[src/rtl/uniboard_pkg.sv]
// rtl/uniboard_pkg.sv - shared Uniboard command-stream framing definitions
//
// Purpose: framing characters shared by the command-stream encoder and
// decoder, the buffered entry type, and the encoder state type.
// Ports: none (package).

package uniboard_pkg;

   localparam logic [7:0] CHAR_START  = 8'h01;
   localparam logic [7:0] CHAR_END    = 8'h17;
   localparam logic [7:0] CHAR_ESCAPE = 8'h1B;

   // One buffered request from the reply logic. is_end is never set
   // together with is_start.
   typedef struct packed {
      logic       is_start;
      logic       is_end;
      logic [7:0] data;
   } entry_t;

   typedef enum logic [1:0] {
      ST_IDLE,
      ST_SEND,
      ST_WAIT,
      ST_LIT
   } enc_state_e;

   // Data bytes that collide with a framing character must be escaped.
   function automatic logic needs_escape(input logic [7:0] b);
      return (b == CHAR_START) || (b == CHAR_END) || (b == CHAR_ESCAPE);
   endfunction

endpackage

[src/rtl/char_fifo.sv]
// rtl/char_fifo.sv - synchronous show-ahead FIFO for encoder entries
//
// Purpose: DEPTH-entry FIFO; rd_data always presents the oldest entry.
// Ports:
//   clk, reset      clock, synchronous active-high reset (empties FIFO)
//   wr, wr_data     write request; taken if not full, or if full with a pop
//   pop             remove the oldest entry (ignored when empty)
//   rd_data         oldest entry
//   full, empty     status from pointers with one extra wrap bit

module char_fifo #(
   parameter int WIDTH = 10,
   parameter int DEPTH = 16
) (
   input  logic             clk,
   input  logic             reset,
   input  logic             wr,
   input  logic [WIDTH-1:0] wr_data,
   input  logic             pop,
   output logic [WIDTH-1:0] rd_data,
   output logic             full,
   output logic             empty
);

   localparam int AW = $clog2(DEPTH);

   logic [WIDTH-1:0] mem [DEPTH];
   logic [AW:0]      wr_ptr_q, wr_ptr_d;
   logic [AW:0]      rd_ptr_q, rd_ptr_d;
   logic             push, pull;

   assign empty   = (wr_ptr_q == rd_ptr_q);
   assign full    = (wr_ptr_q[AW] != rd_ptr_q[AW]) &&
                    (wr_ptr_q[AW-1:0] == rd_ptr_q[AW-1:0]);
   assign rd_data = mem[rd_ptr_q[AW-1:0]];

   always_comb begin
      pull     = pop && !empty;
      // A pop in the same cycle frees a slot, so a write while full still lands.
      push     = wr && (!full || pull);
      wr_ptr_d = push ? wr_ptr_q + (AW+1)'(1) : wr_ptr_q;
      rd_ptr_d = pull ? rd_ptr_q + (AW+1)'(1) : rd_ptr_q;
   end

   always_ff @(posedge clk) begin
      if (reset) begin
         wr_ptr_q <= '0;
         rd_ptr_q <= '0;
      end else begin
         wr_ptr_q <= wr_ptr_d;
         rd_ptr_q <= rd_ptr_d;
      end
   end

   always_ff @(posedge clk) begin
      if (push) begin
         mem[wr_ptr_q[AW-1:0]] <= wr_data;
      end
   end

endmodule

[src/rtl/character_encoder.sv]
// rtl/character_encoder.sv - framed command-stream character encoder for UART TX
//
// Purpose: buffers data/start/end entries and emits the framed character
// stream (start 0x01, end 0x17, 0x1B before literal 0x01/0x17/0x1B), one
// character per CHAR_CLOCKS cycles.
// Optional feature macro: ENCODER_OVERFLOW_EN (sticky dropped-write flag).
// Ports:
//   clk, reset   clock, synchronous active-high reset
//   wr           write strobe for {start_c, end_c, data_in}
//   data_in      data byte (ignored for commands)
//   start_c      start command (wins over end_c)
//   end_c        end command
//   full         FIFO full
//   empty        FIFO empty and no character in flight or pending
//   data_out     character to the UART transmitter
//   send         one-cycle start pulse for the transmitter
//   overflow     sticky dropped-write flag (0 without ENCODER_OVERFLOW_EN)

module character_encoder
   import uniboard_pkg::*;
#(
   parameter int FIFO_DEPTH  = 16,
   parameter int CHAR_CLOCKS = 120
) (
   input  logic       clk,
   input  logic       reset,
   input  logic       wr,
   input  logic [7:0] data_in,
   input  logic       start_c,
   input  logic       end_c,
   output logic       full,
   output logic       empty,
   output logic [7:0] data_out,
   output logic       send,
   output logic       overflow
);

   localparam int CW = $clog2(CHAR_CLOCKS);
   // SEND and the following IDLE/LIT cycle make up the rest of the period,
   // so WAIT lasts CHAR_CLOCKS-2 cycles: counts CHAR_CLOCKS-3 down to 0.
   localparam logic [CW-1:0] CNT_LOAD = CW'(CHAR_CLOCKS - 3);

   entry_t     wr_entry, rd_entry;
   logic       fifo_full, fifo_empty, fifo_pop;

   enc_state_e state_q, state_d;
   logic [7:0] dout_q, dout_d;
   logic       send_q, send_d;
   logic       pend_q, pend_d;
   logic [7:0] pend_byte_q, pend_byte_d;
   logic [CW-1:0] cnt_q, cnt_d;

   always_comb begin
      wr_entry.is_start = start_c;
      wr_entry.is_end   = end_c & ~start_c;
      wr_entry.data     = data_in;
   end

   char_fifo #(
      .WIDTH ($bits(entry_t)),
      .DEPTH (FIFO_DEPTH)
   ) u_fifo (
      .clk     (clk),
      .reset   (reset),
      .wr      (wr),
      .wr_data (wr_entry),
      .pop     (fifo_pop),
      .rd_data (rd_entry),
      .full    (fifo_full),
      .empty   (fifo_empty)
   );

   always_comb begin
      state_d     = state_q;
      dout_d      = dout_q;
      send_d      = 1'b0;
      pend_d      = pend_q;
      pend_byte_d = pend_byte_q;
      cnt_d       = cnt_q;
      fifo_pop    = 1'b0;

      unique case (state_q)
         ST_IDLE: begin
            if (!fifo_empty) begin
               fifo_pop = 1'b1;
               state_d  = ST_SEND;
               if (rd_entry.is_start) begin
                  dout_d = CHAR_START;
               end else if (rd_entry.is_end) begin
                  dout_d = CHAR_END;
               end else if (needs_escape(rd_entry.data)) begin
                  dout_d      = CHAR_ESCAPE;
                  pend_d      = 1'b1;
                  pend_byte_d = rd_entry.data;
               end else begin
                  dout_d = rd_entry.data;
               end
            end
         end
         ST_SEND: begin
            send_d  = 1'b1;
            cnt_d   = CNT_LOAD;
            state_d = ST_WAIT;
         end
         ST_WAIT: begin
            if (cnt_q == '0) begin
               state_d = pend_q ? ST_LIT : ST_IDLE;
            end else begin
               cnt_d = cnt_q - CW'(1);
            end
         end
         ST_LIT: begin
            dout_d  = pend_byte_q;
            pend_d  = 1'b0;
            state_d = ST_SEND;
         end
         default: state_d = ST_IDLE;
      endcase
   end

   always_ff @(posedge clk) begin
      if (reset) begin
         state_q     <= ST_IDLE;
         dout_q      <= 8'h00;
         send_q      <= 1'b0;
         pend_q      <= 1'b0;
         pend_byte_q <= 8'h00;
         cnt_q       <= '0;
      end else begin
         state_q     <= state_d;
         dout_q      <= dout_d;
         send_q      <= send_d;
         pend_q      <= pend_d;
         pend_byte_q <= pend_byte_d;
         cnt_q       <= cnt_d;
      end
   end

   assign data_out = dout_q;
   assign send     = send_q;
   assign full     = fifo_full;
   assign empty    = fifo_empty && (state_q == ST_IDLE) && !pend_q;

`ifdef ENCODER_OVERFLOW_EN
   logic overflow_q, overflow_d;

   // A write is dropped only when full and no pop frees a slot that cycle.
   always_comb begin
      overflow_d = overflow_q | (wr & fifo_full & ~fifo_pop);
   end

   always_ff @(posedge clk) begin
      if (reset) begin
         overflow_q <= 1'b0;
      end else begin
         overflow_q <= overflow_d;
      end
   end

   assign overflow = overflow_q;
`else
   assign overflow = 1'b0;
`endif

endmodule

[config.mk]
export PLATFORM = ihp-sg13g2
export DESIGN_NAME = character_encoder
export DESIGN_NICKNAME = d
export VERILOG_FILES = /design/src/rtl/uniboard_pkg.sv /design/src/rtl/char_fifo.sv /design/src/rtl/character_encoder.sv
export SDC_FILE = /design/constraint.sdc
export NUM_CORES = 1
export LEC_CHECK = 0
export BUFFER_PORTS_ARGS = -buffer_cell sg13g2_buf_4
export CORE_ASPECT_RATIO = 1.2
export CORE_MARGIN = 18
export CORE_UTILIZATION = 31
export CTS_BUF_LIST = sg13g2_buf_4 sg13g2_buf_8
export CTS_CLUSTER_DIAMETER = 200
export CTS_CLUSTER_SIZE = 5
export DETAILED_ROUTE_END_ITERATION = 10
export GPL_TIMING_DRIVEN = 0
export PLACE_DENSITY = 0.53
export REMOVE_ABC_BUFFERS = 1
export SYNTH_ARGS = -nofsm -noshare
export SYNTH_HDL_FRONTEND = slang
export SYNTH_SLANG_ARGS = --single-unit
[constraint.sdc]
create_clock -name clk -period 1.55 [get_ports clk]
set_input_delay 0.465 -clock clk [delete_from_list [all_inputs] [get_ports clk]]
set_output_delay 0.465 -clock clk [all_outputs]
set_load 0.005 [all_outputs]
==> flow_summary.json, run 1 <==
{
  "worstMarginPinSlew_ns": 0.237,
  "syn_area_mm2": 0.0177,
  "antenna_found_initial": 0,
  "drv_fanout": 0,
  "finalCriticalPeriod_ns": 1.78,
  "cts.clk_slew.worst_paths_ns": 0.03,
  "skew_ns": 0.00803,
  "grt_max_degree": 9,
  "viasPerCell": 5.92,
  "final_layout_size_suffix_gt1_share_pct": 18.8,
  "synthTopCellsByArea": "dfrbpq_1, mux2_1, mux4_1, buf_1, buf_16",
  "synth_cell_types": 40,
  "track_usage_pct": 6.20,
  "end_kind": "flop",
  "grt_pass1_vias": 6699,
  "status": "finished, violations left",
  "fmax_mhz": 561,
  "crit_required_ns": 1.71,
  "root_buffer": "buf_8",
  "gp_congestion": 0.455,
  "io_buffer_count": 23,
  "syn_inst": 733,
  "n_antenna_cell": 0,
  "n_fill_cell": 3301,
  "metal2Wirelength_mm": 19.6,
  "startpoint_type": "flop",
  "final_hold_viol_count": 0,
  "grt_overflow": 0,
  "cts_tree": "done",
  "tapCellCount": 0,
  "critPathKind": "flop to flop",
  "drc": 0,
  "insertion_delay_ns": 0.29,
  "areaGrowthSynthToFinish_pct": 25.4,
  "powerDensity_mw_per_mm2": 682,
  "wirelength_mm": 35.9,
  "violations": "negative setup slack",
  "stdcell_count": 1093,
  "initial_utilization_pct": 31.7,
  "vias": 6474,
  "dpl.hpwl_mm": 24.9,
  "finalCritPeriodShare_pct": 115,
  "fp.dieH_um": 298,
  "setup-violations-final": 138,
  "postRouteAntennaNets": 0,
  "yosys.area.top_type_share_pct": 55.7,
  "peakVddDrop_mv": 11.9,
  "cts_max_level": 3,
  "numClockSinks": 201,
  "hold_class": "flop to flop",
  "cap_violations": 0,
  "ys_ff_latch": 201,
  "grt_pass1_wl_mm": 51.9,
  "crit_fanout": 8,
  "cts_buffers": 50,
  "metal3WireLength_mm": 14.9,
  "arrival_ns": 1.94,
  "synth_area_per_cell_um2": 24.1,
  "metal4_length_mm": 1.48,
  "ctsLongestPathBuffers": 3,
  "yosysSeqAreaShare_pct": 55.7,
  "p_leak_nw": 2260,
  "ioPinCount": 25,
  "rsz0062_at_grt": "yes",
  "setup-tns-final_ns": -8.97,
  "slew_violations": 0,
  "reg2reg_slack_ns": -0.23,
  "yosys_warnings": 1,
  "core_area_mm2": 0.0559,
  "netlist_top_cells_count": "dfrbpq_1, mux2_1, buf_1, mux4_1, nor2_1",
  "drt_iter0_drc": 404,
  "dr.pass1.iters": 4,
  "dieWidth_um": 254,
  "relSlewSlack_pct": 90.6,
  "synth_most_common_cell": "dfrbpq_1",
  "synthFlopType": "dfrbpq_1",
  "dieArea_mm2": 0.0756,
  "nets": 1099,
  "rows": 68,
  "layout_setup_ws_ns": -0.231,
  "fin_util_pct": 39.7,
  "routedWlPerCell_um": 32.9,
  "dp.cells": 958,
  "synth_top_area_cell": "dfrbpq_1"
}
critical path, stage by stage, from the launching register on:
cell      delay (ns)
dfrbpq_2        0.23
buf_8           0.10
buf_16          0.08
mux4_1          0.22
mux2_1          0.14
a221oi_1        0.14
buf_2           0.13
nor2_2          0.04
and4_1          0.08
or3_2           0.19
nand2_2         0.05
buf_8           0.08
mux2_1          0.15
cells in the final DEF, fill, tap and decap left out, types with 8 or more instances in the layout:
master	n
nand2b_1	17
buf_16	8
tiehi	201
nor3_1	10
dfrbpq_2	12
nor2b_1	12
a22oi_1	8
a221oi_1	12
buf_2	23
nor3_2	9
inv_1	12
a21oi_1	18
buf_1	80
mux2_1	168
nor2_1	23
nor2_2	8
nand3_1	11
o21ai_1	24
dfrbpq_1	189
buf_4	31
nand2_1	16
mux4_1	38
buf_8	92
worst paths after layout:
path / startpoint / endpoint / cells after the start
worst min register to register: pend_byte_q[6] / pend_byte_q[6] / 1
worst max register to register: flop / pend_byte_q[3] / 12
worst max-delay path: flop / pend_byte_q[3] / 12
worst min-delay path: pend_byte_q[6] / pend_byte_q[6] / 1
sequential cells by signal (all words and copies together) (netlist names), named ones only:
signal / cells
u_fifo.mem: 160
data_out: 8
pend_byte_q: 8
cnt_q: 7
u_fifo.rd_ptr_q: 5
u_fifo.wr_ptr_q: 5
state_q: 2
pend_q: 1
send: 1
cell type report:
cell class | instances | area (um2) | area share, %
inverters | 13 | 81.6 | 0.368
clock buffers | 58 | 1370 | 6.17
repair buffers | 176 | 2400 | 10.8
tie cells | 202 | 1470 | 6.61
clock inverters | 1 | 5.44 | 0.0245
flip-flops and latches | 201 | 9870 | 44.5
multi-input cells | 442 | 6980 | 31.5
layer usage:
metal / vias up / part of all wire [%] / GRT usage (%)
Metal1: 3359 / - / -
Metal2: 2990 / 54 / 15.7
Metal3: 125 / 41 / 9.27
Metal4: 0 / 4.1 / 0.515
Metal5: - / 0 / 0
per-stage QoR:
stage	power (W)	hold slack, ns	setup WS (ns)	instance area (um2)
6_report	0.0151	0.290	-0.231	22200
3_5_place_dp	0.0104	0.282	-1.40	19100
5_1_grt	0.0157	0.304	-0.316	22200
3_3_place_gp	0.0104	0.277	-2.14	18500
2_1_floorplan	0.00965	0.259	-1.20	18200
4_1_cts	0.0151	0.291	-0.240	21700
kinds of logic after synthesis:
kind of cell	Yosys count	share of synthesized area, %
compound gates	71	4.21
buf+inv	88	5.67
mux	206	25.4
simple gates	153	7.98
flops	201	55.7
other cells	2	0.0820
xor+xnor	12	0.985
power by group:
| group | switching (W) | total (W) | internal, W |
|---|---|---|---|
| Sequential | 0.000226 | 0.00795 | 0.00772 |
| Clock | 0.00156 | 0.00430 | 0.00274 |
| Combinational | 0.00138 | 0.00288 | 0.00151 |
timing repair:
action / in CTS / in global routing
hold buffers: 0 / 0
pin swaps: 34 / 18
resized for setup: 141 / 52
endpoints found under the setup margin: 181 / 181
setup buffers: 59 / 23
cloned: 0 / 0
Note: power is estimated with default switching activity, not from simulation.
==> run 2: changes to the inputs <==
Settings changed: SYNTH_HIERARCHICAL set to 1.
==> run 2 against run 1 <==
The flow still finishes with violations (negative setup slack). Clock-buffer cell count unchanged. Fmax is 2.8% lower. Total power rose by 13%. Synthesized cell count grew 2.3%. Cell count is 3.8% higher. Global-route usage is essentially flat. Utilization is 0.21 points higher. Combinational power grew 62%. Sequential share of layout area down 1.3 points. Critical endpoint is now u_fifo/mem[5][7].
==> flow_summary.json, run 2 <==
{
  "status": "finished, violations left",
  "violations": "negative setup slack",
  "grt_pass1_wl_mm": 53.3,
  "cap_violations": 0,
  "synth_top_area_cell": "dfrbpq_1",
  "crit_start": "u_fifo/rd_ptr_q[2]",
  "synth_area_per_cell_um2": 23.9,
  "layout_setup_ws_ns": -0.282,
  "antenna_found_initial": 0,
  "syn_area_mm2": 0.0179,
  "end_kind": "flop",
  "drt_iter0_drc": 286,
  "path_cells": "xnor2_1 > nand4_1 > buf_2 > nor2_2 > buf_1 > or3_1 > inv_2 > buf_8 > or2_2 > o21ai_1 > buf_2 > mux2_1",
  "areaGrowthSynthToFinish_pct": 27.2,
  "crit_required_ns": 1.72,
  "fmax_mhz": 546,
  "insertion_delay_ns": 0.29,
  "core_area_mm2": 0.0572,
  "dpl.hpwl_mm": 25.1,
  "relSlewSlack_pct": 90.4,
  "crit_path_frequent_cell": "buf_2",
  "reg2reg_from": "u_fifo/rd_ptr_q[2]",
  "ctsLongestPathBuffers": 3,
  "viasPerCell": 5.99,
  "numClockSinks": 201,
  "cts_max_level": 3,
  "cpMaxStageDelayCell": "dfrbpq_2",
  "grt_pass1_vias": 7068,
  "p_leak_nw": 2310,
  "synth_cell_types": 40,
  "dp.cells": 980,
  "layout_commonest_cell": "tiehi",
  "finalCritPeriodShare_pct": 118,
  "grt_max_degree": 9,
  "stdcell_count": 1135,
  "crit_end": "u_fifo/mem[5][7]",
  "setup-violations-final": 193,
  "yosys_warnings": 4,
  "rows": 69,
  "n_antenna_cell": 0,
  "cts_buffers": 50,
  "netlist_top_cells_count": "dfrbpq_1, mux2_1, mux4_1",
  "crit_fanout": 6,
  "routedWlPerCell_um": 31.8,
  "final_hold_viol_count": 0,
  "drv_fanout": 0,
  "cts_tree": "done",
  "synth_most_common_cell": "dfrbpq_1",
  "dp_slack_ns": -1.40,
  "final_layout_size_suffix_gt1_share_pct": 20.5,
  "arrival_ns": 2.00,
  "reg2reg_slack_ns": -0.28,
  "path_buf_inv": 5,
  "crit_family": "buffers and inverters",
  "cts.clk_slew.worst_paths_ns": 0.03,
  "initial_utilization_pct": 31.4,
  "slew_violations": 0,
  "skew_ns": 0.00899,
  "worstMarginPinSlew_ns": 0.242,
  "setup-tns-final_ns": -40.07,
  "startpoint_type": "flop",
  "finalCriticalPeriod_ns": 1.83,
  "dr.pass1.iters": 4,
  "synthTopCellsByArea": "dfrbpq_1, mux2_1, mux4_1, buf_8, buf_1",
  "hold_class": "flop to flop",
  "final_cell_mix": "tiehi, dfrbpq_1, mux2_1",
  "nets": 1141,
  "rr_worst_depth": 12,
  "root_buffer": "buf_8",
  "peakVddDrop_mv": 8.80,
  "tapCellCount": 0,
  "syn_inst": 750,
  "path_depth": 12,
  "power.total_w": 0.0172,
  "track_usage_pct": 6.22,
  "powerDensity_mw_per_mm2": 752,
  "gp_congestion": 0.444,
  "drc": 0,
  "postRouteAntennaNets": 0,
  "fp.dieH_um": 300,
  "wirelength_mm": 36.1,
  "yosysSeqAreaShare_pct": 54.9,
  "dieWidth_um": 256,
  "critPathKind": "flop to flop",
  "ys_ff_latch": 201,
  "reg2reg_to": "u_fifo/mem[5][7]",
  "largest_reg_flops": 160,
  "fin_util_pct": 39.9,
  "io_buffer_count": 23,
  "rsz0062_at_grt": "yes",
  "dieArea_mm2": 0.0766,
  "ioPinCount": 25,
  "synthFlopType": "dfrbpq_1",
  "yosys.area.top_type_share_pct": 54.9,
  "grt_overflow": 0,
  "critPathMaxStageDelay_ns": 0.21,
  "vias": 6803
}
[run 2: cell count changes after synthesis, moves of 7 or more]
cell and delta:
a21oi_2 +7, a22oi_1 +15, buf_2 -12, buf_8 +20, mux2_1 -10, mux2_2 +11
nand2b_1 -10, nand3_1 +7, nand4_1 +9
[run 2: final cells by class]
| cell class | instances | area (um2) |
|---|---|---|
| fillers | 3421 | 34400 |
| repair buffers | 199 | 2790 |
| tie cells | 202 | 1470 |
| clock buffers | 58 | 1370 |
| clock inverters | 1 | 5.44 |
| flip-flops and latches | 201 | 9860 |
| multi-input cells | 457 | 7220 |
| inverters | 17 | 103 |
[run 2: worst min path at each step]
stage,start,end,depth (start not counted)
5_1_grt,pend_byte_q[6],pend_byte_q[6],1
3_5_place_dp,pend_byte_q[5],pend_byte_q[5],1
4_1_cts,pend_byte_q[5],pend_byte_q[5],1
2_1_floorplan,pend_byte_q[5],pend_byte_q[5],1
6_report,pend_byte_q[7],pend_byte_q[7],1
3_3_place_gp,pend_byte_q[5],pend_byte_q[5],1
[run 2: kinds of logic after synthesis]
logic type,Yosys count,share of synthesized area [%]
XOR/XNOR,6,0.485
AO/OA/AOI/OAI,93,5.40
flip-flops,201,54.9
buffers and inverters,89,5.78
AND/OR/NAND/NOR,149,7.63
multiplexers,209,25.7
other,3,0.121
[run 2: where the power goes]
| part | switching (W) | internal (W) | total [W] |
|---|---|---|---|
| logic | 0.00218 | 0.00250 | 0.00468 |
| clock network | 0.00158 | 0.00274 | 0.00433 |
| registers | 0.000256 | 0.00790 | 0.00815 |
[run 2: per-layer routing]
metal / wire (um) / GRT usage, % / vias to the layer above / part of all wire, %
Metal3: 15200 / 9.43 / 114 / 42
Metal2: 20000 / 16.0 / 3171 / 55
Metal4: 907 / 0.152 / 0 / 2.5
Metal1: - / - / 3518 / -
Metal5: 0 / 0 / - / 0
[run 2: worst register-to-register path, delay by kind of cell (launching register included)]
family	cells	stage delay [ns]
mux	1	0.17
simple gates	4	0.50
buf+inv	5	0.51
flops	1	0.21
compound gates	1	0.19
xor+xnor	1	0.11
[run 2: repair_timing]
action / 4_1_cts / 5_1_grt
gates resized for setup: 173 / 43
endpoints found under the setup margin: 194 / 193
endpoints found under the hold margin: 0 / 0
setup buffers: 90 / 25
pin swaps: 55 / 33
hold buffers: 0 / 0
[run 2: stage by stage]
stage               hold slack, ns  cell area, um2
floorplan                    0.260           18400
global placement             0.270           18800
detailed placement           0.271           19400
CTS                          0.289           22400
global route                 0.308           22800
finish                       0.291           22800
==> run 3: changes to the inputs <==
Settings changed: CORE_MARGIN 18 to unset, PLACE_DENSITY 0.53 to 0.51.
Clock period 1.55 ns to 2 ns, I/O delays scaled along.
==> run 3 against run 2 <==
The run now ends clean. Total power fell by 26%. Utilization shrank 2.3 points. Sequential power fell by 23%. Fmax is 4.7% lower. Register-to-register slack improved by 0.36 ns. Clock power fell by 23%. First-iteration DRC count grew 36%. Cell count down 4.7%. Combinational power fell by 35%. Setup slack improved by 0.36 ns. Cell area down 5.8%. Global-route usage about the same. Critical endpoint is now u_fifo/mem[13][0]. Largest power group unchanged.
==> flow_summary.json, run 3 (synthesized netlist as in run 2, its figures left out) <==
{
  "peakVddDrop_mv": 9.68,
  "numClockSinks": 201,
  "powerDensity_mw_per_mm2": 590,
  "dp.cells": 982,
  "antenna_found_initial": 0,
  "viasPerCell": 6.02,
  "routedWlPerCell_um": 33.3,
  "grt_overflow": 0,
  "p_leak_nw": 2350,
  "final_cell_mix": "tiehi, dfrbpq_1, mux2_1",
  "areaGrowthSynthToFinish_pct": 19.7,
  "drc": 0,
  "crit_required_ns": 2.16,
  "final_layout_size_suffix_gt1_share_pct": 16.1,
  "cts_tree": "done",
  "post-route-cell-area_mm2": 0.0215,
  "finalCritPeriodShare_pct": 96.1,
  "drt_iter0_drc": 389,
  "fp.dieH_um": 299,
  "relSlewSlack_pct": 87.9,
  "ioPinCount": 25,
  "use_metal4_pct": 0.0512,
  "ctsLongestPathBuffers": 3,
  "wirelength_mm": 36.0,
  "postRouteAntennaNets": 0,
  "cts_max_level": 3,
  "fin_util_pct": 37.6,
  "reg2reg_from": "u_fifo/rd_ptr_q[3]",
  "initial_utilization_pct": 31.4,
  "dr.pass1.iters": 4,
  "whs_path_depth": 1,
  "hold_start": "pend_byte_q[6]",
  "nets": 1088,
  "largest_reg_flops": 160,
  "arrival_ns": 2.09,
  "io_buffer_count": 23,
  "dieWidth_um": 255,
  "gp_congestion": 0.448,
  "fmax_mhz": 520,
  "metal3_usage_pct": 9.36,
  "vias": 6511,
  "rows": 69,
  "drv_fanout": 0,
  "dieArea_mm2": 0.0760,
  "gr-usage-metal2_pct": 16.2,
  "worstMarginPinSlew_ns": 0.303,
  "cts_buffers": 50,
  "fin_hold_ws_ns": 0.277,
  "hold_class": "flop to flop",
  "cts.clk_slew.worst_paths_ns": 0.03,
  "finalCriticalPeriod_ns": 1.92,
  "status": "finished clean",
  "track_usage_pct": 6.23,
  "final_hold_viol_count": 0,
  "grt_max_degree": 9,
  "whs_endpoint": "pend_byte_q[6]",
  "insertion_delay_ns": 0.29,
  "reg2reg_slack_ns": 0.08,
  "stdcell_count": 1082,
  "skew_ns": 0.00921,
  "root_buffer": "buf_8",
  "dpl.hpwl_mm": 26.1,
  "startpoint_type": "flop",
  "critPathKind": "flop to flop",
  "cap_violations": 0,
  "reg2reg_to": "u_fifo/mem[13][0]",
  "core_area_mm2": 0.0572,
  "tapCellCount": 0,
  "setup-violations-final": 0,
  "slew_violations": 0,
  "rr_worst_depth": 13,
  "crit_fanout": 8,
  "grt_pass1_vias": 6834,
  "place_area_mm2": 0.0194,
  "n_antenna_cell": 0,
  "grt-busiest-layer": "Metal2",
  "end_kind": "flop",
  "grt_pass1_wl_mm": 52.5,
  "layout_commonest_cell": "tiehi"
}
[run 3: cell count changes in the layout (fill, tap and decap cells not counted), sizes merged]
cell / change
buf: -53
[run 3: through the flow]
stage               setup slack [ns]  setup TNS, ns  power, W
detailed placement            -0.867        -116.55   0.00907
global route                 -0.0215         -0.226    0.0132
CTS                          0.00149              0    0.0126
floorplan                     -0.553         -32.76   0.00831
finish                        0.0781              0    0.0127
global placement               -1.55        -209.81   0.00913
[run 3: what timing repair did]
item | CTS | global route
hold buffers | 0 | 0
resized for setup | 80 | 21
endpoints found under the setup margin | 183 | 154
pin swaps | 13 | 13
setup buffers | 30 | 17
[run 3: worst max-delay path, stage by stage (launching register included)]
cell and delay (ns):
dfrbpq_2 0.20, xnor2_1 0.13, nand4_1 0.07, buf_2 0.09, nor2_2 0.05, or3_1 0.20, inv_2 0.08, buf_4 0.14
nor2_2 0.05, buf_8 0.09, buf_8 0.09, a21oi_2 0.19, buf_4 0.22, mux2_1 0.18
[run 3: report_power, final]
group | internal [W] | switching [W] | total [W]
Sequential | 0.00612 | 0.000194 | 0.00631
Clock | 0.00212 | 0.00121 | 0.00333
Combinational | 0.00153 | 0.00150 | 0.00303
[run 3: worst max path at each step]
stage                  startpoint           endpoint  slack (ns)  cells after the start
3_5_place_dp   u_fifo/wr_ptr_q[3]   u_fifo/mem[9][3]       -0.87                     13
3_3_place_gp                 flop        data_out[1]       -1.55                      7
2_1_floorplan                flop        data_out[1]       -0.55                      7
6_report       u_fifo/rd_ptr_q[3]  u_fifo/mem[13][0]        0.08                     13
5_1_grt        u_fifo/rd_ptr_q[3]  u_fifo/mem[13][4]       -0.02                     13
4_1_cts                      flop        data_out[1]       0.001                      9
[run 3: layout make-up]
type                       count  area [um2]
fill                        3510       35700
clock inverter                 1        5.44
clock buffer                  58        1370
multi-input combinational    457        7110
tie                          202        1470
sequential                   201        9860
timing repair buffer         146        1580
inverter                      17        94.3
[run 3: layer usage]
metal,vias to the layer above,routed length [um]
Metal5,-,0
Metal4,0,747
Metal3,67,15200
Metal2,3039,20000
Metal1,3405,-
